**src/rtl/dsp_mac_pkg.sv**
```systemverilog
// Shared types and constants for the DSP48 dot-product MAC controller.
package dsp_mac_pkg;

   localparam int LAT_DEF     = 4;
   localparam int OPM_DLY_DEF = 1;
   localparam int MAXLEN_DEF  = 16;

   // Opmode encodings: X select in [1:0], Z select in [3:2].
   localparam logic [7:0] OPM_FIRST = 8'h01;
   localparam logic [7:0] OPM_ACC   = 8'h09;
   localparam logic [7:0] OPM_HOLD  = 8'h08;
   localparam logic [7:0] OPM_ZERO  = 8'h00;

   typedef enum logic [1:0] {
      IDLE,
      LOAD,
      DRAIN,
      DONE
   } state_e;

   typedef struct packed {
      logic valid;
      logic first;
   } tag_t;

endpackage

```
**src/rtl/dsp_mac_ctrl_if.sv**
```systemverilog
// Job, operand, DSP-slice and result signals of the MAC controller.
interface dsp_mac_ctrl_if;

   logic               start;
   logic [4:0]         len;
   logic               smp_valid;
   logic               smp_ready;
   logic signed [17:0] smp_a;
   logic signed [17:0] smp_b;
   logic signed [17:0] dsp_A;
   logic signed [17:0] dsp_B;
   logic [17:0]        dsp_D;
   logic [47:0]        dsp_C;
   logic [7:0]         dsp_opmode;
   logic               dsp_carryin;
   logic signed [47:0] dsp_P;
   logic               res_valid;
   logic               res_ready;
   logic signed [47:0] res_data;
   logic               busy;
   logic               len_err;

   modport master (
      output start, len, smp_valid, smp_a, smp_b, dsp_P, res_ready,
      input  smp_ready, dsp_A, dsp_B, dsp_D, dsp_C, dsp_opmode, dsp_carryin,
             res_valid, res_data, busy, len_err
   );

   modport slave (
      input  start, len, smp_valid, smp_a, smp_b, dsp_P, res_ready,
      output smp_ready, dsp_A, dsp_B, dsp_D, dsp_C, dsp_opmode, dsp_carryin,
             res_valid, res_data, busy, len_err
   );

endinterface

```
**src/rtl/dsp_tag_pipe.sv**
```systemverilog
// Delays the per-issue (valid, first) tag so opmode meets its product at the post-adder.
module dsp_tag_pipe
   import dsp_mac_pkg::*;
#(
   parameter int DEPTH = OPM_DLY_DEF
) (
   input  logic clk,
   input  logic rst,
   input  tag_t tag_in,
   output tag_t tag_out
);

   generate
      if (DEPTH == 0) begin : g_pass
         assign tag_out = tag_in;
      end else begin : g_pipe
         tag_t pipe_q [DEPTH];
         tag_t pipe_d [DEPTH];

         always_comb begin
            pipe_d[0] = tag_in;
            for (int i = 1; i < DEPTH; i++) begin
               pipe_d[i] = pipe_q[i-1];
            end
         end

         // NOTE: this array is a shift register, not RAM, so every stage is
         // reset; a stale tag here would mis-steer the first opmode after reset.
         always_ff @(posedge clk or posedge rst) begin
            if (rst) begin
               for (int i = 0; i < DEPTH; i++) begin
                  pipe_q[i] <= '0;
               end
            end else begin
               pipe_q <= pipe_d;
            end
         end

         assign tag_out = pipe_q[DEPTH-1];
      end
   endgenerate

endmodule

```
**src/rtl/dsp_mac_ctrl.sv**
```systemverilog
// Sequences signed dot-product jobs through an external DSP48 slice and returns the sum.
module dsp_mac_ctrl
   import dsp_mac_pkg::*;
#(
   parameter int LAT     = LAT_DEF,
   parameter int OPM_DLY = OPM_DLY_DEF,
   parameter int MAXLEN  = MAXLEN_DEF
) (
   input logic            clk,
   input logic            RST,
   dsp_mac_ctrl_if.slave  bus
);

   localparam int DW = $clog2(LAT + 1);

   state_e             state_q, state_d;
   logic [4:0]         cnt_q, cnt_d;
   logic [DW-1:0]      drain_q, drain_d;
   logic               first_q, first_d;
   logic signed [17:0] a_q, a_d;
   logic signed [17:0] b_q, b_d;
   logic signed [47:0] res_q, res_d;
   logic               len_err_q, len_err_d;
   logic               fire;
   logic               len_ok;
   tag_t               tag_in, tag_out;

   assign fire   = bus.smp_valid && (state_q == LOAD);
   assign len_ok = (bus.len != 5'd0) && (int'(bus.len) <= MAXLEN);

   // NOTE: every variable gets a default before the case, so no path leaves
   // one unassigned and no latch is inferred.
   always_comb begin
      state_d   = state_q;
      cnt_d     = cnt_q;
      drain_d   = drain_q;
      first_d   = first_q;
      res_d     = res_q;
      len_err_d = 1'b0;
      a_d       = a_q;
      b_d       = b_q;

      if (fire) begin
         a_d = bus.smp_a;
         b_d = bus.smp_b;
      end

      case (state_q)
         IDLE: begin
            if (bus.start) begin
               if (len_ok) begin
                  state_d = LOAD;
                  cnt_d   = bus.len;
                  first_d = 1'b1;
               end else begin
                  len_err_d = 1'b1;
               end
            end
         end
         LOAD: begin
            if (fire) begin
               first_d = 1'b0;
               cnt_d   = cnt_q - 5'd1;
               if (cnt_q == 5'd1) begin
                  state_d = DRAIN;
                  drain_d = DW'(LAT - 1);
               end
            end
         end
         DRAIN: begin
            // Last drain cycle is the one where dsp_P carries the final sum.
            if (drain_q == '0) begin
               res_d   = bus.dsp_P;
               state_d = DONE;
            end else begin
               drain_d = drain_q - DW'(1);
            end
         end
         DONE: begin
            if (bus.res_ready) begin
               state_d = IDLE;
            end
         end
         default: state_d = IDLE;
      endcase
   end

   // NOTE: state registers use non-blocking assignments so all flops update
   // together on the edge regardless of statement order.
   always_ff @(posedge clk or posedge RST) begin
      if (RST) begin
         state_q   <= IDLE;
         cnt_q     <= '0;
         drain_q   <= '0;
         first_q   <= 1'b0;
         a_q       <= '0;
         b_q       <= '0;
         res_q     <= '0;
         len_err_q <= 1'b0;
      end else begin
         state_q   <= state_d;
         cnt_q     <= cnt_d;
         drain_q   <= drain_d;
         first_q   <= first_d;
         a_q       <= a_d;
         b_q       <= b_d;
         res_q     <= res_d;
         len_err_q <= len_err_d;
      end
   end

   assign tag_in.valid = fire;
   assign tag_in.first = fire && first_q;

   dsp_tag_pipe #(
      .DEPTH (OPM_DLY)
   ) u_tag_pipe (
      .clk     (clk),
      .rst     (RST),
      .tag_in  (tag_in),
      .tag_out (tag_out)
   );

   always_comb begin
      if (tag_out.valid) begin
         bus.dsp_opmode = tag_out.first ? OPM_FIRST : OPM_ACC;
      end else begin
         bus.dsp_opmode = bus.busy ? OPM_HOLD : OPM_ZERO;
      end
   end

   assign bus.smp_ready   = (state_q == LOAD);
   assign bus.busy        = (state_q != IDLE);
   assign bus.res_valid   = (state_q == DONE);
   assign bus.res_data    = res_q;
   assign bus.len_err     = len_err_q;
   assign bus.dsp_A       = a_d;
   assign bus.dsp_B       = b_d;
   assign bus.dsp_D       = '0;
   assign bus.dsp_C       = '0;
   assign bus.dsp_carryin = 1'b0;

endmodule
```
**src/flat_wrapper.sv**
```systemverilog
// flat-port wrapper written by rule: the top's interface ports become plain ports
module dsp_mac_ctrl_flat import dsp_mac_pkg::*;
#(
   parameter int LAT     = LAT_DEF,
   parameter int OPM_DLY = OPM_DLY_DEF,
   parameter int MAXLEN  = MAXLEN_DEF
)
  (clk, RST, bus_start, bus_len, bus_smp_valid, bus_smp_a, bus_smp_b, bus_dsp_P, bus_res_ready, bus_smp_ready, bus_dsp_A, bus_dsp_B, bus_dsp_D, bus_dsp_C, bus_dsp_opmode, bus_dsp_carryin, bus_res_valid, bus_res_data, bus_busy, bus_len_err);
  dsp_mac_ctrl_if bus_i ();
  input logic clk;
  input logic RST;
  input wire logic [$bits(bus_i.start)-1:0] bus_start;
  input wire logic [$bits(bus_i.len)-1:0] bus_len;
  input wire logic [$bits(bus_i.smp_valid)-1:0] bus_smp_valid;
  input wire logic [$bits(bus_i.smp_a)-1:0] bus_smp_a;
  input wire logic [$bits(bus_i.smp_b)-1:0] bus_smp_b;
  input wire logic [$bits(bus_i.dsp_P)-1:0] bus_dsp_P;
  input wire logic [$bits(bus_i.res_ready)-1:0] bus_res_ready;
  output wire logic [$bits(bus_i.smp_ready)-1:0] bus_smp_ready;
  output wire logic [$bits(bus_i.dsp_A)-1:0] bus_dsp_A;
  output wire logic [$bits(bus_i.dsp_B)-1:0] bus_dsp_B;
  output wire logic [$bits(bus_i.dsp_D)-1:0] bus_dsp_D;
  output wire logic [$bits(bus_i.dsp_C)-1:0] bus_dsp_C;
  output wire logic [$bits(bus_i.dsp_opmode)-1:0] bus_dsp_opmode;
  output wire logic [$bits(bus_i.dsp_carryin)-1:0] bus_dsp_carryin;
  output wire logic [$bits(bus_i.res_valid)-1:0] bus_res_valid;
  output wire logic [$bits(bus_i.res_data)-1:0] bus_res_data;
  output wire logic [$bits(bus_i.busy)-1:0] bus_busy;
  output wire logic [$bits(bus_i.len_err)-1:0] bus_len_err;
  assign bus_i.start = bus_start;
  assign bus_i.len = bus_len;
  assign bus_i.smp_valid = bus_smp_valid;
  assign bus_i.smp_a = bus_smp_a;
  assign bus_i.smp_b = bus_smp_b;
  assign bus_i.dsp_P = bus_dsp_P;
  assign bus_i.res_ready = bus_res_ready;
  assign bus_smp_ready = bus_i.smp_ready;
  assign bus_dsp_A = bus_i.dsp_A;
  assign bus_dsp_B = bus_i.dsp_B;
  assign bus_dsp_D = bus_i.dsp_D;
  assign bus_dsp_C = bus_i.dsp_C;
  assign bus_dsp_opmode = bus_i.dsp_opmode;
  assign bus_dsp_carryin = bus_i.dsp_carryin;
  assign bus_res_valid = bus_i.res_valid;
  assign bus_res_data = bus_i.res_data;
  assign bus_busy = bus_i.busy;
  assign bus_len_err = bus_i.len_err;
  dsp_mac_ctrl #(.LAT(LAT), .OPM_DLY(OPM_DLY), .MAXLEN(MAXLEN)) u_core (.clk(clk), .RST(RST), .bus(bus_i));
endmodule
```
**config.mk**
```make
export PLATFORM = ihp-sg13g2
export DESIGN_NAME = dsp_mac_ctrl_flat
export DESIGN_NICKNAME = d
export VERILOG_FILES = /design/src/rtl/dsp_mac_pkg.sv /design/src/rtl/dsp_mac_ctrl_if.sv /design/src/rtl/dsp_tag_pipe.sv /design/src/rtl/dsp_mac_ctrl.sv /design/src/flat_wrapper.sv
export SDC_FILE = /design/constraint.sdc
export NUM_CORES = 1
export LEC_CHECK = 0
export ABC_AREA = 1
export BUFFER_PORTS_ARGS = -buffer_cell sg13g2_buf_4
export CAP_MARGIN = 20
export CORE_MARGIN = 20
export CORE_UTILIZATION = 35
export DETAILED_ROUTE_END_ITERATION = 12
export GPL_TIMING_DRIVEN = 0
export PLACE_DENSITY = 0.65
export SYNTH_ARGS = -nofsm -noshare
export SYNTH_HDL_FRONTEND = slang
export SYNTH_HIERARCHICAL = 1
export SYNTH_SLANG_ARGS = --single-unit
```
**constraint.sdc**
```tcl
create_clock -name clk -period 2.8 [get_ports clk]
set_clock_uncertainty 0.15 [all_clocks]
set_input_delay 0.42 -clock clk [delete_from_list [all_inputs] [get_ports clk]]
set_output_delay 0.42 -clock clk [all_outputs]
set_load 0.1 [all_outputs]
```
Yosys cells after proc, flatten, opt, wreduce, memory -nomap -nowiden
Cells that the tools add are included.
Word-level totals
  register bits after elaboration: 98
  bits in latches: 0
  memory bits (writable): 0
  ROM bits: 0
  bits of input ports: 94
  output and inout bits: 163
  logic and storage cells: 64
  memories kept: 0
Cells by class
  add/subtract/negate cells: 2
  multiply operators: 0
  divide/modulo/power cells: 0
  magnitude comparators: 1
  eq/ne operators: 11
  shift operators: 0
  mux-type cells: 27
  bitwise operators: 0
  reduce and logical (&&, ||, !) cells: 13
Operators by type and width (count)
  $mux W18: 2
  $mux W5: 3
  $mux W2: 6
  $pmux W5 S2: 1
  $mux W3: 3
  $mux W4: 2
  $mux W8: 1
  $ne A2 B1 Y1 const B: 4
  $pmux W2 S4: 1
  $reduce_and A4 Y1: 2
  $mux W1: 6
  $ne A2 B2 Y1 const B: 3
  $pmux W3 S2: 1
  $reduce_and A6 Y1: 1
  $reduce_bool A2 Y1: 3
  $eq A5 B1 Y1 const B: 1
  $le A5 B5 Y1 const B: 1
  $reduce_bool A5 Y1: 1
  $sub A5 B1 Y5 const B: 1
  $eq A2 B2 Y1 const B: 2
  $logic_and A1 B1 Y1: 3
  $logic_not A3 Y1: 1
  $sub A3 B1 Y3 const B: 1
  $eq A2 B1 Y1 const B: 1
  3 further kinds: 3

Longest topological paths before layout
  depth after elaboration: 5
  gate-level depth with buffers: 9
  gate-level depth less buffers: 9

By module
The synthesis kept the hierarchy.
By module, submodules not included
  dsp_mac_ctrl: times used 1, cells each 365, area an instance 7738.4 µm², sequential area each 4702.9 µm²
  dsp_tag_pipe: times used 1, cells each 3, area an instance 105.2 µm², sequential area each 98.0 µm²

Worst setup path after synthesis
No wires, ideal clock.
  kind: register to output
  from: reg u_core.state_q[0]
  to: out bus_dsp_A[0]
  arrival time: 1.419 ns
  data required time: 2.230 ns
  path slack: 0.811 ns
  cell stages (with the launch flop): 7
  path buffers: 2
  cells stage by stage: dfrbpq_1 > inv_2 > nor2_2 > nand2_2 > buf_4 > buf_8 > mux2_1
On the way
  word-level cells in the longest chain between the ends: 3
RTL lines
  from (decl): line dsp_mac_ctrl.sv:16  | state_e state_q, state_d;
  from (signal assigned): line dsp_mac_ctrl.sv:101  | state_q <= state_d;
  $eq A2 B1 Y1
  net bus_smp_ready: line flat_wrapper.sv:19  | output wire logic [$bits(bus_i.smp_ready)-1:0] bus_smp_ready;
  $logic_and A1 B1 Y1: line dsp_mac_ctrl.sv:28  | assign fire = bus.smp_valid && (state_q == LOAD);
  $mux W18: line dsp_mac_ctrl.sv:43  | if (fire) begin
  to (decl): line flat_wrapper.sv:20  | output wire logic [$bits(bus_i.dsp_A)-1:0] bus_dsp_A;
The timed path passes the listed nets, and every way through them passes these cells.

Final worst setup path
  from: reg u_core.state_q[0]
  to: out bus_dsp_A[5]
On the way
  word-level cells in the longest chain between the ends: 3
RTL lines (line)
  $eq A2 B1 Y1: dsp_mac_ctrl.sv:28
  $logic_and A1 B1 Y1: dsp_mac_ctrl.sv:28
  $mux W18: dsp_mac_ctrl.sv:43
No other way between the ends.

==> key figures <==
Setup path
  • Critical Path Max Stage Delay: 240 ps
  • Crit path kind: flop to output port
  • Critical path endpoint category: output port
  • Setup crit start kind: flop
  • Worst path slowest cell: dfrbpq_1
  • Arr. time, crit path: 1890 ps
  • Crit-path cells: inv_2 -> nor2_2 -> nand2_2 -> buf_4 -> buf_1 -> buf_8 -> buf_1 -> mux2_1 -> buf_4
  • Buffer and inverter count on the worst path: 6
  • Critical Path RT: 2230 ps
  • Critical path peak fanout: 8
  • Top delay family on crit path: buffers and inverters

Global route
  • GR Overflow Total: 0
  • First-pass GRT wire length: 28600 um
  • Antenna violations before repair: 0
  • Number of global-route vias before repair: 3700
  • GRT Total Usage: 0.0730
  • Largest net degree at the start of global routing: 17

Logic synthesis
  • Main flop type after synthesis: dfrbpq_1
  • Area leader, netlist: dfrbpq_1
  • Synth cell count leaders: 98 x dfrbpq_1, 84 x mux2_1, 73 x buf_1
  • Largest cells by area after synthesis: dfrbpq_1 61%, mux2_1 19%, buf_1 6.8%
  • Distinct cells, synth: 23
  • Yosys reg bits: 98
  • Register area share after synthesis: 0.612
  • Cells after Synth: 368
  • Number of warnings issued by yosys: 5
  • Yosys top cell area share: 0.612
  • Count leader, synth: dfrbpq_1
  • Synth Cell Area: 0.00784 mm2
  • Synthesized area per cell: 21.3 um2

Floorplan
  • Tap cells: 0
  • Starting Density: 0.366
  • FP Rows: 38
  • Die area: 0.0360 mm2
  • # IOs: 257
  • Die W: 190 um
  • Die Y: 190 um
  • Core ar.: 0.0214 mm2

Pwr
  • Clock share of power: 0.147
  • Worst VDD drop: 11.3 mV
  • Pint: 0.00500 W
  • Sw power: 0.00382 W
  • Power per cell area: 733 mW/mm2
  • Combinational Power Share: 0.508
  • P_leak: 693 nW
  • Reg power frac: 0.345
  • Switching share of total power: 0.433
  • Pwr Total: 0.00883 W

Route
  • Initial DRC count: 107
  • Routed Antenna Nets: 0
  • Post-DR vias/cell: 4.62
  • Final wirelength: 19400 um
  • First-pass DRT Iterations: 4
  • DR vias: 3143
  • WL Metal2: 9850 um
  • WL Metal3: 9540 um
  • DR WL/cell: 28.6 um
  • Residual DRC: 0
  • Routed wl Metal4: 38 um

STA
  • Final Cycle Share: 0.879
  • Final slew viol count: 0
  • Max-fanout violation count: 1
  • Slew @ Worst Pin: 277 ps
  • Final Setup Violations: 0
  • Setup ws final: 339 ps
  • Fmax: 0.406 GHz
  • Final Hold Vio Count: 0
  • Final Critical Period: 2460 ps
  • Slew margin rel.: 0.890
  • RSZ-0062 raised after global routing: no

Clocking
  • Post-CTS Setup Bufs: 0
  • Clock sink total: 98
  • TritonCTS clock tree: done
  • Clock Tree Buf Depth: 2
  • Clock latency on the worst-skew pair: 290 ps
  • CTS buffer count: 17
  • CTS Root Cell: buf_8
  • Post-CTS Resized: 0
  • Hold buffers post-CTS: 0
  • CTS H-Tree Depth: 4
  • Clk pin slew, worst setup/hold paths: 30 ps

Place
  • Placed insts: 649
  • Worst Setup Slack post-DPL: 533 ps
  • DP Wirelength: 16800 um
  • Global placement routability congestion: 0.596
  • Port bufs: 183

Final layout
  • Share of layout cells above drive strength 1: 0.322
  • # diodes: 0
  • Final net count: 762
  • Synth-to-layout area growth: 53.5%
  • Final Non-Filler Cells: 680

Run status
  • Outcome: complete, but fails checks
  • Failing checks: fanout limit

Job
  • Max_cap viols: 0

Min path
  • Hold Crit Class: flop to flop
==> sequential cells by signal, summed over array words and instances, names as in the netlist <==
register,count
u_core/a_q,18
u_core/u_tag_pipe/tag_out,2
u_core/first_q,1
u_core/bus.len_err,1
u_core/drain_q,3
u_core/bus.res_data,48
u_core/b_q,18
u_core/state_q,2
u_core/cnt_q,5
==> tightest hold or removal path, cell delays in order (launching register included) <==
cell and delay [ps]:
dfrbpq_1 170, inv_1 40, nor2_1 30
==> logic make-up after synthesis <==
| family | share of synthesized area |
|---|---|
| flip-flops | 0.612 |
| AND/OR/NAND/NOR | 0.0756 |
| buffers and inverters | 0.102 |
| XOR/XNOR | 0.00370 |
| other | 0.000925 |
| multiplexers | 0.194 |
| AO/OA/AOI/OAI | 0.0118 |
==> area by class of cell <==
class	instances	area (um2)
Fill cell	1145	9410
Sequential cell	98	4800
Timing Repair Buffer	209	2840
Multi-Input combinational cell	171	2240
Clock buffer	17	749
Buffer	83	709
Tie cell	73	530
Inverter	15	87.1
Clock inverter	14	76.2
==> final timing paths <==
path,start,endpoint,slack [ps],cells after the start
max,u_core/state_q[0],bus_dsp_A[5],340,9
min,u_core/first_q,u_core/u_tag_pipe/tag_out[0],120,2
max reg2reg,u_core/state_q[0],u_core/b_q[13],1100,8
min reg2reg,u_core/first_q,u_core/u_tag_pipe/tag_out[0],120,2
max in group asynchronous,RST,u_core/b_q[12],1440,6
min in group asynchronous,RST,u_core/u_tag_pipe/tag_out[0],180,2
==> per-stage QoR <==
stage	cell area [um2]	hold WS, ps	TNS [ps]	utilization
after floorplan	8370	104	0	-
final	12000	123	0	0.561
after detailed placement	11200	119	0	0.523
after CTS	12000	129	0	0.561
after global placement	11000	116	-32150	0.514
after global routing	12000	144	0	0.561
==> layer usage <==
layer	global-route usage	share of wire
Metal3	0.128	0.49
Metal5	0	0
Metal4	0	0.0020
Metal2	0.169	0.51
==> power groups by stage <==
stage	Clock [W]	Sequential, W	Combinational, W
floorplan	0	0.00422	0.00215
global placement	0	0.00306	0.00446
detailed placement	0	0.00306	0.00451
CTS	0.00133	0.00305	0.00452
global route	0.00138	0.00310	0.00466
finish	0.00130	0.00304	0.00449
==> layout by cell type (no fill, tap or decap) <==
cell type | netlist | routed
buf_4 | 3 | 186
buf_1 | 73 | 99
dfrbpq_1 | 98 | 98
mux2_1 | 84 | 84
tielo | 1 | 73
nand2_1 | 40 | 40
inv_1 | 12 | 26
buf_16 | 0 | 16
nor2_1 | 15 | 15
nand3_1 | 7 | 7
buf_8 | 5 | 6
o21ai_1 | 5 | 5
nand2b_1 | 4 | 4
a21oi_1 | 4 | 4
inv_2 | 3 | 3
nand2_2 | 3 | 3
nor2_2 | 2 | 2
nor2b_1 | 2 | 2
buf_2 | 2 | 2
nor3_1 | 1 | 1
nor2b_2 | 1 | 1
xor2_1 | 1 | 1
xnor2_1 | 1 | 1
a22oi_1 | 1 | 1
Note: power is estimated with default switching activity, not from simulation.
